<file path="src/rtl/slog_pkg.sv">
`default_nettype none
// ============================================================================
//  Module      : slog_pkg
//  Description : Shared types and constants for the log sprite line fetcher.
//  Revision    : 1.0 - initial release
// ============================================================================
package slog_pkg;

    localparam int c_spr_w_default = 48;
    localparam int c_spr_h_default = 24;

    typedef enum logic [1:0] {
        ST_IDLE  = 2'd0,
        ST_FETCH = 2'd1,
        ST_DRAIN = 2'd2
    } slog_state_e;

    typedef logic [7:0] pal_idx_t;

    localparam pal_idx_t c_pal_transparent = 8'd0;

endpackage
`default_nettype wire

</file>
<file path="src/rtl/slog_line_fetcher_if.sv">
`default_nettype none
// ============================================================================
//  Module      : slog_line_fetcher_if
//  Description : Sprite ROM read bus (column/row address out, palette data in).
//  Revision    : 1.0 - initial release
// ============================================================================
interface slog_line_fetcher_if;
    import slog_pkg::*;

    logic [5:0] rom_DX;
    logic [5:0] rom_DY;
    pal_idx_t   rom_data;

    modport master (output rom_DX, output rom_DY, input  rom_data);
    modport slave  (input  rom_DX, input  rom_DY, output rom_data);

endinterface
`default_nettype wire

</file>
<file path="src/rtl/slog_line_buf.sv">
`default_nettype none
// ============================================================================
//  Module      : slog_line_buf
//  Description : One-row sprite buffer, synchronous write, asynchronous read.
//  Revision    : 1.0 - initial release
// ============================================================================
module slog_line_buf
    import slog_pkg::*;
#(
    parameter int DEPTH = c_spr_w_default
) (
    input  wire logic       Clk,
    input  wire logic       we,
    input  wire logic [5:0] waddr,
    input  wire pal_idx_t   wdata,
    input  wire logic [5:0] raddr,
    output pal_idx_t        rdata
);

    pal_idx_t r_mem [DEPTH];

    // Capture one ROM return per cycle
    always_ff @(posedge Clk) begin
        if (we) begin
            r_mem[waddr] <= wdata;
        end
    end

    // Out-of-range reads return transparent rather than X
    assign rdata = (raddr < 6'(DEPTH)) ? r_mem[raddr] : c_pal_transparent;

endmodule
`default_nettype wire

</file>
<file path="src/rtl/slog_line_fetcher.sv">
`default_nettype none
// ============================================================================
//  Module      : slog_line_fetcher
//  Description : Fetches the next scanline's sprite row during hblank into a
//                line buffer and serves (optionally mirrored) pixels on display.
//  Revision    : 1.0 - initial release
// ============================================================================
module slog_line_fetcher
    import slog_pkg::*;
#(
    parameter int SPR_W   = c_spr_w_default,
    parameter int SPR_H   = c_spr_h_default,
    parameter int V_TOTAL = 525,
    parameter int ROM_LAT = 1
) (
    input  wire logic               Clk,
    input  wire logic               Reset,
    input  wire logic [9:0]         DrawX,
    input  wire logic [9:0]         DrawY,
    input  wire logic               line_start,
    input  wire logic [9:0]         LogX,
    input  wire logic [9:0]         LogY,
    input  wire logic               dir,
    slog_line_fetcher_if.master     rom,
    output pal_idx_t                pixel_idx,
    output logic                    pixel_valid,
    output logic                    busy
);

    localparam logic [1:0] c_idle  = ST_IDLE;
    localparam logic [1:0] c_fetch = ST_FETCH;
    localparam logic [1:0] c_drain = ST_DRAIN;

    logic [1:0]         r_state;
    logic [5:0]         r_cnt;
    logic [5:0]         r_row;
    logic [5:0]         r_dx_hold;
    logic [5:0]         r_dy_hold;
    logic [9:0]         r_logx;
    logic               r_dir;
    logic               r_row_hit;
    logic               r_row_hit_next;
    logic [ROM_LAT-1:0] r_pv;
    logic [5:0]         r_pa [ROM_LAT];
    pal_idx_t           r_pixel_idx;
    logic               r_pixel_valid;

    logic [9:0]         w_ny_inc;
    logic [9:0]         w_ny;
    logic [9:0]         w_r;
    logic               w_start_hit;
    logic               w_issue;
    logic               w_last_issue;
    logic               w_we;
    logic [5:0]         w_waddr;
    logic               w_last_write;
    logic [9:0]         w_c;
    logic               w_hit;
    logic [5:0]         w_col;
    pal_idx_t           w_rdata;

    // Row of the sprite needed on the next scanline (wraps at frame end)
    assign w_ny_inc    = DrawY + 10'd1;
    assign w_ny        = (w_ny_inc == 10'(V_TOTAL)) ? 10'd0 : w_ny_inc;
    assign w_r         = w_ny - LogY;
    assign w_start_hit = (w_r < 10'(SPR_H));

    assign w_issue      = (r_state == c_fetch);
    assign w_last_issue = w_issue && (r_cnt == 6'(SPR_W - 1));

    // A write landing on an abort or reset edge belongs to a dead fetch
    assign w_we         = r_pv[ROM_LAT-1] && !line_start && !Reset;
    assign w_waddr      = r_pa[ROM_LAT-1];
    assign w_last_write = w_we && (w_waddr == 6'(SPR_W - 1));

    // Address is live from the counter while fetching, held otherwise
    assign rom.rom_DX = w_issue ? r_cnt : r_dx_hold;
    assign rom.rom_DY = w_issue ? r_row : r_dy_hold;

    // Delay issued addresses by the ROM latency to pair them with returns
    generate
        for (genvar i = 0; i < ROM_LAT; i++) begin : g_pipe
            if (i == 0) begin : g_first
                // First stage samples the issue strobe and column
                always_ff @(posedge Clk) begin
                    if (Reset || line_start) begin
                        r_pv[0] <= 1'b0;
                    end else begin
                        r_pv[0] <= w_issue;
                    end
                    r_pa[0] <= r_cnt;
                end
            end else begin : g_rest
                // Later stages shift the strobe and column along
                always_ff @(posedge Clk) begin
                    if (Reset || line_start) begin
                        r_pv[i] <= 1'b0;
                    end else begin
                        r_pv[i] <= r_pv[i-1];
                    end
                    r_pa[i] <= r_pa[i-1];
                end
            end
        end
    endgenerate

    // Fetch sequencer: start/abort on line_start, issue SPR_W reads, drain
    always_ff @(posedge Clk) begin
        if (Reset) begin
            r_state        <= c_idle;
            r_cnt          <= 6'd0;
            r_row          <= 6'd0;
            r_dx_hold      <= 6'd0;
            r_dy_hold      <= 6'd0;
            r_logx         <= 10'd0;
            r_dir          <= 1'b0;
            r_row_hit      <= 1'b0;
            r_row_hit_next <= 1'b0;
        end else begin
            if (w_issue) begin
                r_dx_hold <= r_cnt;
                r_dy_hold <= r_row;
            end
            if (line_start) begin
                if (w_start_hit) begin
                    r_row          <= w_r[5:0];
                    r_logx         <= LogX;
                    r_dir          <= dir;
                    r_cnt          <= 6'd0;
                    r_row_hit_next <= 1'b1;
                    r_state        <= c_fetch;
                end else begin
                    r_row_hit_next <= 1'b0;
                    r_row_hit      <= 1'b0;
                    r_state        <= c_idle;
                end
            end else begin
                if (w_last_write) begin
                    r_row_hit <= r_row_hit_next;
                end
                case (r_state)
                    c_fetch: begin
                        r_cnt <= r_cnt + 6'd1;
                        if (w_last_issue) begin
                            r_state <= c_drain;
                        end
                    end
                    c_drain: begin
                        if (w_last_write) begin
                            r_state <= c_idle;
                        end
                    end
                    default: r_state <= c_idle;
                endcase
            end
        end
    end

    slog_line_buf #(
        .DEPTH (SPR_W)
    ) u_buf (
        .Clk   (Clk),
        .we    (w_we),
        .waddr (w_waddr),
        .wdata (rom.rom_data),
        .raddr (w_col),
        .rdata (w_rdata)
    );

    // Column within the log; 10-bit wrap clips logs hanging off the left edge
    assign w_c   = DrawX - r_logx;
    assign w_hit = r_row_hit && (w_c < 10'(SPR_W));
    assign w_col = r_dir ? (6'(SPR_W - 1) - w_c[5:0]) : w_c[5:0];

    // Registered pixel output, one cycle behind DrawX
    always_ff @(posedge Clk) begin
        if (Reset) begin
            r_pixel_idx   <= c_pal_transparent;
            r_pixel_valid <= 1'b0;
        end else begin
            r_pixel_idx   <= w_hit ? w_rdata : c_pal_transparent;
            r_pixel_valid <= w_hit && (w_rdata != c_pal_transparent);
        end
    end

    assign pixel_idx   = r_pixel_idx;
    assign pixel_valid = r_pixel_valid;
    assign busy        = (r_state != c_idle);

endmodule
`default_nettype wire

</file>
<file path="src/flat_wrapper.sv">
// flat-port wrapper written by rule: the top's interface ports become plain ports
module slog_line_fetcher_flat import slog_pkg::*;
#(
    parameter int SPR_W   = c_spr_w_default,
    parameter int SPR_H   = c_spr_h_default,
    parameter int V_TOTAL = 525,
    parameter int ROM_LAT = 1
)
  (Clk, Reset, DrawX, DrawY, line_start, LogX, LogY, dir, pixel_idx, pixel_valid, busy, rom_rom_DX, rom_rom_DY, rom_rom_data);
  slog_line_fetcher_if rom_i ();
  input  wire logic Clk;
  input  wire logic Reset;
  input  wire logic [9:0] DrawX;
  input  wire logic [9:0] DrawY;
  input  wire logic line_start;
  input  wire logic [9:0] LogX;
  input  wire logic [9:0] LogY;
  input  wire logic dir;
  output pal_idx_t pixel_idx;
  output logic pixel_valid;
  output logic busy;
  output wire logic [$bits(rom_i.rom_DX)-1:0] rom_rom_DX;
  output wire logic [$bits(rom_i.rom_DY)-1:0] rom_rom_DY;
  input wire logic [$bits(rom_i.rom_data)-1:0] rom_rom_data;
  assign rom_rom_DX = rom_i.rom_DX;
  assign rom_rom_DY = rom_i.rom_DY;
  assign rom_i.rom_data = rom_rom_data;
  slog_line_fetcher #(.SPR_W(SPR_W), .SPR_H(SPR_H), .V_TOTAL(V_TOTAL), .ROM_LAT(ROM_LAT)) u_core (.Clk(Clk), .Reset(Reset), .DrawX(DrawX), .DrawY(DrawY), .line_start(line_start), .LogX(LogX), .LogY(LogY), .dir(dir), .rom(rom_i), .pixel_idx(pixel_idx), .pixel_valid(pixel_valid), .busy(busy));
endmodule
</file>
<file path="config.mk">
export PLATFORM = asap7
export DESIGN_NAME = slog_line_fetcher_flat
export DESIGN_NICKNAME = d
export VERILOG_FILES = /design/src/rtl/slog_pkg.sv /design/src/rtl/slog_line_fetcher_if.sv /design/src/rtl/slog_line_buf.sv /design/src/rtl/slog_line_fetcher.sv /design/src/flat_wrapper.sv
export SDC_FILE = /design/constraint.sdc
export NUM_CORES = 1
export LEC_CHECK = 0
export ABC_AREA = 0
export BUFFER_PORTS_ARGS = -buffer_cell BUFx2_ASAP7_75t_R
export CORE_MARGIN = 1
export CORE_UTILIZATION = 55
export CORNER = WC
export DETAILED_ROUTE_END_ITERATION = 10
export PLACE_DENSITY = 0.83
export SLEW_MARGIN = 20
export SYNTH_ARGS = -nofsm -noshare
export SYNTH_HDL_FRONTEND = slang
export SYNTH_SLANG_ARGS = --single-unit
</file>
<file path="constraint.sdc">
# times in ps, capacitances in fF
create_clock -name Clk -period 805 [get_ports Clk]
set_clock_uncertainty 15 [all_clocks]
set_input_delay 80.5 -clock Clk [delete_from_list [all_inputs] [get_ports Clk]]
set_output_delay 80.5 -clock Clk [all_outputs]
set_load 1 [all_outputs]
</file>
==> results of run 1 <==
cells by family (layout without fill, tap and decap cells):
logic type               Yosys count  count (layout)  share of synthesized area (%)
AND/OR/NAND/NOR                 1026            1026                           28.2
AO/OA/AOI/OAI                    674             674                           23.0
flip-flops                       439             439                           39.8
buffers and inverters            281             247                           6.08
XOR/XNOR                          45              45                           2.25
adder cells (fa/ha/maj)           16              16                          0.743
state kept, by name, summed over array words and instances, names as in the netlist:
name	cells
u_core.r_logx	10
u_core.r_pa	6
u_core.u_buf.r_mem	384
u_core.r_dy_hold	6
u_core.r_cnt	6
u_core.r_row	6
u_core.r_dx_hold	6
u_core.r_row_hit_next	1
u_core.pixel_valid	1
u_core.r_row_hit	1
u_core.r_state	2
u_core.r_dir	1
u_core.pixel_idx	8
u_core.r_pv	1
path summary, 6_finish.rpt:
path,startpoint,to,slack (ps)
setup / recovery,u_core.r_logx[0]$_SDFFE_PP0P_,u_core.pixel_idx[2]$_SDFF_PP0_,25
hold / removal,LogX[7],u_core.r_logx[7]$_SDFFE_PP0P_,2
setup reg to reg,u_core.r_logx[0]$_SDFFE_PP0P_,u_core.pixel_idx[2]$_SDFF_PP0_,25
hold reg to reg,u_core.r_row[0]$_SDFFE_PP0P_,u_core.r_row[0]$_SDFFE_PP0P_,75
through the flow:
stage | hold slack [ps] | setup WS [ps] | util (%) | cells
2_1_floorplan | 64.2 | 19.5 | - | 2481
3_3_place_gp | 70.8 | 15.0 | 55.1 | 2560
3_5_place_dp | 73.2 | 12.5 | 55.1 | 2560
5_1_grt | 0.0524 | 5.01 | 57.3 | 2625
4_1_cts | 0.0447 | 26.4 | 57.1 | 2615
6_report | 2.27 | 24.5 | 57.3 | 2625
routing by layer:
metal | track usage, % | routed length, um | up-vias
M7 | 0 | 0 | -
M4 | 1.96 | 780 | 102
M3 | 22.9 | 3140 | 1385
M1 | - | - | 8168
M2 | 27.7 | 2400 | 11773
M5 | 1.31 | 113 | 0
M6 | 0 | 0 | 0
tightest hold or removal path, cell delays in order:
cell and delay, ps:
BUFx2 23, BUFx2 27, OA211x2 47
where the power goes:
part	internal (mW)	leakage [nW]	switching, mW
Sequential	0.515	1420	0.00461
Combinational	0.0761	2850	0.0837
Clock	0.205	219	0.173
layout make-up:
| type | count | area [um2] |
|---|---|---|
| Timing Repair Buffer | 135 | 10.9 |
| Clock buffer | 38 | 9.96 |
| Tap cell | 178 | 5.19 |
| Fill cell | 2667 | 248 |
| Inverter | 70 | 3.08 |
| Clock inverter | 4 | 0.539 |
| Sequential cell | 439 | 128 |
| Multi-Input combinational cell | 1761 | 174 |
cell usage in the layout (no fill, tap or decap), drive strengths merged:
| cell type | count |
|---|---|
| AO32 | 17 |
| OA21 | 210 |
| NAND3 | 2 |
| CKINVDC | 1 |
| OR4 | 7 |
| FA | 4 |
| XNOR2 | 33 |
| AOI21 | 10 |
| OA31 | 48 |
| AO31 | 2 |
| OR2 | 16 |
| DFFHQN | 439 |
| OR5 | 2 |
| NOR3 | 5 |
| BUF | 173 |
| AOI221 | 4 |
| AO22 | 1 |
| AND3 | 21 |
| INV | 73 |
| AOI211 | 4 |
| AO221 | 17 |
| AND4 | 7 |
| MAJ | 12 |
| OAI21 | 8 |
| AO21 | 275 |
| AND2 | 359 |
| XOR2 | 12 |
| AOI22 | 1 |
| OR3 | 142 |
| NOR2 | 239 |
| AND5 | 1 |
| AO211 | 1 |
| OA211 | 76 |
| NAND2 | 225 |
==> qor.yml, run 1 <==
routed_wl_um: 6430
n_antenna_cell: 0
maxCapViolCount: 0
cts_setup_buffers: 0
max_freq_mhz: 1280
status: "finished, final reports clean"
dp_hpwl_um: 4280
worst_setup_path_start_kind: "flip-flop"
grt_setup_unrepaired: "no"
critical-path-slowest-cell: "DFFHQNx1"
syn-cell-area_um2: 322
hold_viol: 0
cts_hold_buf: 13
core_area_um2: 580
crit_fanout: 7
setup_viol: 0
yosys.area.top_type: "DFFHQNx1"
synth_warnings: 1
syn_avg_cell_area_um2: 0.130
avgViaCountPerCell: 8.16
p_total_mw: 1.06
final_max_slew_viol_count: 0
clk_latency_ps: 139
synth-async-reset-ratio_pct: 0
hold_path_depth: 3
placedInstanceArea_um2: 320
routed-via-count: 21428
cts.clk_slew.worst_paths_ps: 28
path_buf_inv: 2
h-tree-depth: 1
clock-sinks: 439
syn2layout_area_growth_pct: 3.14
yosysTopAreaCellShare_pct: 39.8
hold_path_class: "input port to flip-flop"
track_usage_pct: 11.1
ff2ff_path_depth: 14
grt_pass1_wl_um: 9950
grt_pass1_vias: 19012
setup.worst_path.end_class: "flip-flop"
ctsLongestPathBuffers: 3
worst_pin_slew_ps: 252
synthTopCellsByArea: "DFFHQNx1, AND2x2, AO21x1"
yosysMostFrequentCell: "DFFHQNx1"
peakVddDrop_v: 0.00174
cp_cell_sequence: "OR2x2 > MAJx2 > MAJx2 > MAJx2 > FAx1 > INVx1 > MAJx2 > MAJx2 > MAJx2 > MAJx2 > XNOR2x2 > AND4x1 > INVx1 > NOR2x1"
critPathRequiredTime_ps: 895
first_pass_iters: 4
ys_seq_elements: 439
port_buffers: 73
cpMostUsedCell: "MAJx2"
nNetsFinal: 2488
dieArea_um2: 686
ant_nets: 0
remaining_drc_errors: 0
cts_tree: "built"
syn_nets: 2537
powerDensity_nw_per_um2: 3200
cpPeakStageDelay_ps: 89
cts_root_buf: "BUFx8"
rows: 89
period_minus_slack_ps: 780
ys.flop_type: "DFFHQNx1"
synthDistinctLibCells: 41
cts_resized: 0
dieWidth_um: 26.2
crit_cells: 14
cts_made_buffers: 25
path_delay_family: "adder cells"
start_util_pct: 55.5
fin_crit_sh_pct: 97.0
design_area_um2: 332
ios: 74
power.leakage_nw: 4480
grt_max_degree: 58
finalSetupTns_ps: 0
initialDrtViolationCount: 436
synthTopCellsByCount: "DFFHQNx1, AND2x2, AO21x1, NOR2x1, NAND2x1"
relSlewSlack_pct: 21.2
fp.dieH_um: 26.2
synthCells: 2481
drive_gt1_share_pct: 38.9
grt-ovfl-total: 0
crit_type: "flip-flop to flip-flop"
gp_congestion: 0.591
yosysSeqAreaShare_pct: 39.8
cp_data_arrival_time_ps: 871
wl_per_cell_um: 2.45
Power figures use the tool's default switching activity.
==> run 2: changes to the inputs <==
--- a/config.mk
+++ b/config.mk
@@ -12,2 +12,3 @@
 export CORNER = WC
+export CTS_BUF_LIST = BUFx8_ASAP7_75t_R
 export DETAILED_ROUTE_END_ITERATION = 10
==> constraint.sdc (replaced) <==
# times in ps, capacitances in fF
create_clock -name Clk -period 805 [get_ports Clk]
set_clock_uncertainty 15 [all_clocks]
set_input_delay 120.75 -clock Clk [delete_from_list [all_inputs] [get_ports Clk]]
set_output_delay 120.75 -clock Clk [all_outputs]
set_load 1 [all_outputs]
==> run 2 against run 1 <==
Total power up 1.8%. Global-route usage is 0.33 points higher. Fmax grew 0.93%. Flip-flop and latch count unchanged. Critical path depth is the same. Clock power rose by 4%. Via count increased by 0.28%. First-iteration DRC count increased by 0.92%. Combinational power about the same. Die area is the same. Critical endpoint is now u_core.pixel_valid$_SDFF_PP0_. Largest power group unchanged.
==> qor.yml, run 2 (synthesis gave the netlist of run 1 again) <==
status: "finished, final reports clean"  # unchanged
p_total_mw: 1.08  # was 1.06 mW
relSlewSlack_pct: 23.5  # was 21.2%
sw_frac_of_total_pct: 24.7  # was 24.6%
worst_setup_path_start_kind: "flip-flop"  # unchanged
routed-via-count: 21487  # was 21,428
drive_gt1_share_pct: 39.5  # was 38.9%
grt_pass1_wl_um: 10100  # was 9950 um
largest_reg_flops: 384  # unchanged
rr_startpoint: "u_core.r_logx[0]$_SDFFE_PP0P_"  # unchanged
fin_crit_sh_pct: 96.1  # was 97.0%
finalSetupTns_ps: 0  # unchanged
n_antenna_cell: 0  # unchanged
power_switching_mw: 0.267  # was 0.261 mW
maxCapViolCount: 0  # unchanged
hold_path_depth: 2  # was 3
ff2ff_path_depth: 14  # unchanged
ctsLongestPathBuffers: 3  # unchanged
initialDrtViolationCount: 440  # was 436
max_freq_mhz: 1290  # was 1280 MHz
fin_ws_ps: 31.7  # was 24.5 ps
rows: 89  # unchanged
setup.worst_path.end_class: "flip-flop"  # unchanged
routed_wl_um: 6570  # was 6430 um
peakVddDrop_v: 0.00139  # was 0.00174 V
h-tree-depth: 2  # was 1
cts_hold_buf: 0  # was 13
dieWidth_um: 26.2  # unchanged
regMostFlops: "u_core.u_buf.r_mem"  # unchanged
r2r_end: "u_core.pixel_valid$_SDFF_PP0_"  # was u_core.pixel_idx[2]$_SDFF_PP0_
setup_viol: 0  # unchanged
final_cell_mix: "DFFHQNx1, AND2x2, AO21x1, NOR2x1, NAND2x1"  # unchanged
nNetsFinal: 2520  # was 2,488
worstHoldEndpoint: "u_core.r_logx[7]$_SDFFE_PP0P_"  # unchanged
wl_per_cell_um: 2.45  # about the same
period_minus_slack_ps: 773  # was 780 ps
cts_tree: "built"  # unchanged
worst_pin_slew_ps: 245  # was 252 ps
crit_type: "flip-flop to flip-flop"  # unchanged
hold_start: "LogX[7]"  # unchanged
fp.dieH_um: 26.2  # unchanged
r2r_slack_ps: 32  # was 25 ps
grt_setup_unrepaired: "no"  # unchanged
port_buffers: 73  # unchanged
hold_path_class: "input port to flip-flop"  # unchanged
syn2layout_area_growth_pct: 4.03  # was 3.14%
avgViaCountPerCell: 8.02  # was 8.16
powerDensity_nw_per_um2: 3230  # was 3200 nW/um2
pwr-share-clk_pct: 36.4  # was 35.6%
cts_root_buf: "BUFx8"  # unchanged
grt_max_degree: 56  # was 58
power.leakage_nw: 4510  # was 4480 nW
start_util_pct: 55.5  # unchanged
cts_made_buffers: 51  # was 25
final_common_cell: "DFFHQNx1"  # unchanged
first_pass_iters: 4  # unchanged
p_int_mw: 0.809  # was 0.796 mW
final_max_slew_viol_count: 0  # unchanged
ant_nets: 0  # unchanged
core_area_um2: 580  # unchanged
place_ws_ps: -15.4  # was 12.5 ps
cts_resized: 0  # unchanged
p_seq_share_pct: 48.2  # was 49.1%
grt_pass1_vias: 19411  # was 19,012
cts.clk_slew.worst_paths_ps: 23  # was 28 ps
cts_setup_buffers: 0  # unchanged
hold_viol: 0  # unchanged
track_usage_pct: 11.4  # was 11.1%
design_area_um2: 335  # was 332 um2
cp_data_arrival_time_ps: 859  # was 871 ps
remaining_drc_errors: 0  # unchanged
comb_power_share_pct: 15.3  # about the same
ios: 74  # unchanged
crit_fanout: 25  # was 7
dp.cells: 2589  # was 2,560
gp_congestion: 0.606  # was 0.591
clock-sinks: 439  # unchanged
placedInstanceArea_um2: 322  # was 320 um2
clk_latency_ps: 129  # was 139 ps
critPathRequiredTime_ps: 891  # was 895 ps
fin_cells: 2679  # was 2,625
dp_hpwl_um: 4490  # was 4280 um
dieArea_um2: 686  # unchanged
grt-ovfl-total: 0  # unchanged
[run 2: power groups by stage]
stage / clock (mW) / combinational [mW] / sequential, mW
6_report: 0.394 / 0.166 / 0.521
5_1_grt: 0.411 / 0.171 / 0.521
4_1_cts: 0.394 / 0.164 / 0.521
3_5_place_dp: 0 / 0.164 / 0.538
3_3_place_gp: 0 / 0.162 / 0.537
2_1_floorplan: 0 / 0.138 / 0.537
[run 2: stage by stage]
| step | util, % | hold WS [ps] |
|---|---|---|
| global placement | 55.5 | 69.8 |
| detailed placement | 55.6 | 71.6 |
| global route | 57.8 | 17.7 |
| finish | 57.8 | 27.7 |
| CTS | 57.8 | 22.0 |
| floorplan | - | 64.2 |
[run 2: final cells by class]
cell class | count | area [um2]
multi-input combinational | 1761 | 174
fill | 2749 | 245
inverter | 70 | 3.06
sequential | 439 | 128
tap | 178 | 5.19
timing repair buffer | 141 | 11.7
clock buffer | 64 | 11.2
clock inverter | 26 | 1.40
[run 2: routing by layer]
metal	routed length (um)	share of wire [%]	GRT usage (%)	vias up
M1	-	-	-	8254
M2	2370	36	27.1	11739
M3	3250	49	23.9	1370
M4	831	13	2.63	122
M5	123	1.9	1.81	2
M6	1	0.015	0	0
M7	0	0	0	-
[run 2: worst max-delay path, stage by stage, from the launching register on]
cell and delay (ps):
DFFHQNx1 89, OR2x2 47, BUFx2 30, INVx1 17, FAx1 30, XOR2x2 62
XNOR2x2 102, BUFx2 92, OA31x2 64, AO32x1 47, OA211x2 51, OAI21x1 27
AOI22x1 20, AND3x1 32, AOI21x1 18
[run 2: worst max-delay path by stage]
stage	start	to	cells past startpoint
global placement	DrawX[0]	u_core.pixel_valid$_SDFF_PP0_	15
finish	u_core.r_logx[0]$_SDFFE_PP0P_	u_core.pixel_valid$_SDFF_PP0_	14
detailed placement	DrawX[0]	u_core.pixel_valid$_SDFF_PP0_	15
global route	u_core.r_logx[0]$_SDFFE_PP0P_	u_core.pixel_valid$_SDFF_PP0_	14
CTS	u_core.r_logx[0]$_SDFFE_PP0P_	u_core.pixel_valid$_SDFF_PP0_	14
floorplan	DrawY[0]	u_core.r_row[3]$_SDFFE_PP0P_	16
==> run 3: changes to the inputs <==
Settings changed: ABC_AREA 0 to 1.
==> run 3 against run 2 <==
Cell count increased by 8.8%. Die area increased by 1.3%. Sequential power decreased by 2%. Register-to-register slack improved by 7 ps. Sequential share of layout area is 1.0 points lower. Largest cell class unchanged. Critical path depth up 3. Worst setup slack improved by 6.7 ps. Non-clock buffer count up 7. Area after synthesis increased by 1.4%.
==> qor.yml, run 3 <==
status: "finished, final reports clean"  # unchanged
ys.flop_type: "DFFHQNx1"  # unchanged
finalSetupTns_ps: 0  # unchanged
final_common_cell: "DFFHQNx1"  # unchanged
synthDistinctLibCells: 39  # was 41
synth_xor_xnor_area_share_pct: 1.68  # was 2.25%
wl_m2_um: 2490  # was 2370 um
synthTopCellsByCount: "DFFHQNx1, AO21x1, NAND2x1, OA21x2, NOR2x1"  # was DFFHQNx1, AND2x2, AO21x1, NOR2x1, NAND2x1
start_util_pct: 55.9  # was 55.5%
top_layer: "M5"  # was M6
routed-via-count: 22471  # was 21,487
cts_setup_buffers: 0  # unchanged
hold_path_class: "input port to flip-flop"  # unchanged
dp_hpwl_um: 4710  # was 4490 um
peakVddDrop_v: 0.00123  # was 0.00139 V
grt_pass1_vias: 20781  # was 19,411
dieArea_um2: 695  # was 686 um2
synth-async-reset-ratio_pct: 0  # unchanged
yosysTopAreaCellShare_pct: 39.2  # was 39.8%
setup.worst_path.end_class: "flip-flop"  # unchanged
routed_wl_um: 7010  # was 6570 um
critical-path-slowest-cell: "FAx1"  # was XNOR2x2
rows: 89  # unchanged
routed-wl-m4_um: 899  # was 831 um
track_usage_pct: 11.9  # was 11.4%
syn2layout_area_growth_pct: 5.45  # was 4.03%
largest_reg_flops: 384  # unchanged
cpPeakStageDelay_ps: 101  # was 102 ps
critPathRequiredTime_ps: 889  # was 891 ps
crit_fanout: 8  # was 25
clk_latency_ps: 127  # was 129 ps
place_ws_ps: -14.8  # was -15.4 ps
yosysSeqAreaShare_pct: 39.2  # was 39.8%
placedInstanceArea_um2: 331  # was 322 um2
ctsLongestPathBuffers: 3  # unchanged
first_pass_iters: 5  # was 4
powerDensity_nw_per_um2: 3250  # was 3230 nW/um2
pwr-share-clk_pct: 36.6  # was 36.4%
syn_nets: 2736  # was 2,537
cts_hold_buf: 0  # unchanged
port_buffers: 73  # unchanged
syn_avg_cell_area_um2: 0.122  # was 0.130 um2
initialDrtViolationCount: 468  # was 440
hold_viol: 0  # unchanged
cts_made_buffers: 53  # was 51
gp_congestion: 0.579  # was 0.606
core_area_um2: 584  # was 580 um2
nNetsFinal: 2756  # was 2,520
synthCells: 2680  # was 2,481
cts.clk_slew.worst_paths_ps: 23  # about the same
synthTopCellsByArea: "DFFHQNx1, AO21x1, OA21x2"  # was DFFHQNx1, AND2x2, AO21x1
setup_viol: 0  # unchanged
relSlewSlack_pct: 21.0  # was 23.5%
power.leakage_nw: 4380  # was 4510 nW
final_max_slew_viol_count: 0  # unchanged
ant_nets: 0  # unchanged
clock-sinks: 439  # unchanged
synth_comb_area_leader: "compound AO/OA/AOI/OAI gates"  # was simple AND/OR/NAND/NOR gates
crit_type: "flip-flop to flip-flop"  # unchanged
grt-ovfl-total: 0  # unchanged
cp_data_arrival_time_ps: 851  # was 859 ps
n_antenna_cell: 0  # unchanged
regMostFlops: "u_core.u_buf.r_mem"  # unchanged
sw_frac_of_total_pct: 26.0  # was 24.7%
power_switching_mw: 0.291  # was 0.267 mW
nFillCells: 2675  # was 2,749
multiInputGateArea_um2: 173  # was 174 um2
avgViaCountPerCell: 7.71  # was 8.02
period_minus_slack_ps: 767  # was 773 ps
cts_tree: "built"  # unchanged
maxCapViolCount: 0  # unchanged
drive_gt1_share_pct: 26.2  # was 39.5%
remaining_drc_errors: 0  # unchanged
syn-cell-area_um2: 327  # was 322 um2
final_cell_mix: "DFFHQNx1, AO21x1, NAND2x1, OA21x2, INVx1"  # was DFFHQNx1, AND2x2, AO21x1, NOR2x1, NAND2x1
worst_setup_path_start_kind: "flip-flop"  # unchanged
synth_warnings: 1  # unchanged
fin_ws_ps: 38.5  # was 31.7 ps
h-tree-depth: 2  # unchanged
p_int_mw: 0.824  # was 0.809 mW
regArea_um2: 128  # unchanged
cts_root_buf: "BUFx8"  # unchanged
comb_power_share_pct: 17.7  # was 15.3%
cts_resized: 0  # unchanged
grt_setup_unrepaired: "no"  # unchanged
synthSimpleGateAreaFrac_pct: 22.8  # was 28.2%
path_buf_inv: 4  # was 3
synthAdderAreaFrac_pct: 0.371  # was 0.743%
grt_max_degree: 62  # was 56
worst_pin_slew_ps: 253  # was 245 ps
routed-wl-m3_um: 3480  # was 3250 um
yosys.area.top_type: "DFFHQNx1"  # unchanged
fin_crit_sh_pct: 95.2  # was 96.1%
grt_pass1_wl_um: 10800  # was 10,100 um
yosysMostFrequentCell: "DFFHQNx1"  # unchanged
design_area_um2: 344  # was 335 um2
max_freq_mhz: 1300  # was 1290 MHz
wl_per_cell_um: 2.40  # was 2.45 um
dieWidth_um: 26.4  # was 26.2 um
fp.dieH_um: 26.4  # was 26.2 um
ios: 74  # unchanged
ys_seq_elements: 439  # unchanged
cp_cell_sequence: "NOR2x1 > AOI21x1 > OA22x2 > MAJx2 > FAx1 > FAx1 > INVx1 > NOR2x2 > BUFx3 > NOR2x2 > INVx2 > BUFx3 > NAND2x1 > OA21x2 > OA21x2 > NOR2x1 > OAI21x1"  # was OR2x2 > BUFx2 > INVx1 > FAx1 > XOR2x2 > XNOR2x2 > BUFx2 > OA31x2 > AO32x1 > OA211x2 > OAI21x1 > AOI22x1 > AND3x1 > AOI21x1
p_seq_share_pct: 45.7  # was 48.2%
path_delay_family: "adder cells"  # was compound AO/OA/AOI/OAI gates
synth_compound_area_share_pct: 27.9  # was 23.0%
## run 3: cell types whose count changed after synthesis, sizes merged, moves of 58 or more
cell   before  now
INV        70  280
AND2      359   46
OAI21       8   66
NAND2     225  388
OA21      210  326
AO21      275  411
OR3       142   25
NOR2      239  304
## run 3: tightest hold or removal path, delay by kind of cell
kind                   cells  cell delay (ps)
buffers and inverters      1               24
AOI/OAI and AO/OA          1               19
and+or+nand+nor            1               14
## run 3: kinds of logic after synthesis
logic type                 count (synthesis)
AOI/OAI and AO/OA                        923
xor gates and xnor gates                  34
adders and majority gates                  7
buffers and inverters                    463
DFF                                      439
and+or+nand+nor                          814
## run 3: through the flow
stage	cells	hold WS [ps]	power, mW	utilization (%)
global placement	2817	64.3	0.723	56.5
detailed placement	2821	66.8	0.725	56.7
global route	2915	8.11	1.14	59.0
floorplan	2680	60.8	0.690	-
CTS	2913	10.2	1.12	58.9
finish	2915	16.2	1.12	59.0
## run 3: worst paths after layout
| check | from | endpoint | slack (ps) | depth (start not counted) |
|---|---|---|---|---|
| max | u_core.r_logx[0]$_SDFFE_PP0P_ | u_core.pixel_valid$_SDFF_PP0_ | 38 | 17 |
| min | LogX[1] | u_core.r_logx[1]$_SDFFE_PP0P_ | 16 | 3 |
| max reg2reg | u_core.r_logx[0]$_SDFFE_PP0P_ | u_core.pixel_valid$_SDFF_PP0_ | 38 | 17 |
| min reg2reg | u_core.r_cnt[3]$_SDFFE_PP0P_ | u_core.r_pa[0][3]$_DFF_P_ | 66 | 1 |
## run 3: per-layer routing
layer / up-vias / GRT usage [%]
M3: 1502 / 24.8
M6: 0 / 0
M2: 12140 / 27.9
M5: 0 / 2.12
M4: 126 / 3.03
M1: 8703 / -
M7: - / 0
## run 3: final cells by class
cell class                 instances  area share (%)
timing repair buffer             148            3.75
inverter                         280            3.63
sequential                       439            37.2
tap                              178            1.51
clock buffer                      69            3.51
multi-input combinational       1778            50.1
clock inverter                    23           0.317
## run 3: power by group through the flow
stage	logic, mW	registers (mW)	clock network, mW
final	0.198	0.512	0.410
after CTS	0.197	0.512	0.409
after detailed placement	0.196	0.529	0
after global routing	0.205	0.512	0.427
after global placement	0.194	0.529	0
after floorplan	0.161	0.529	0
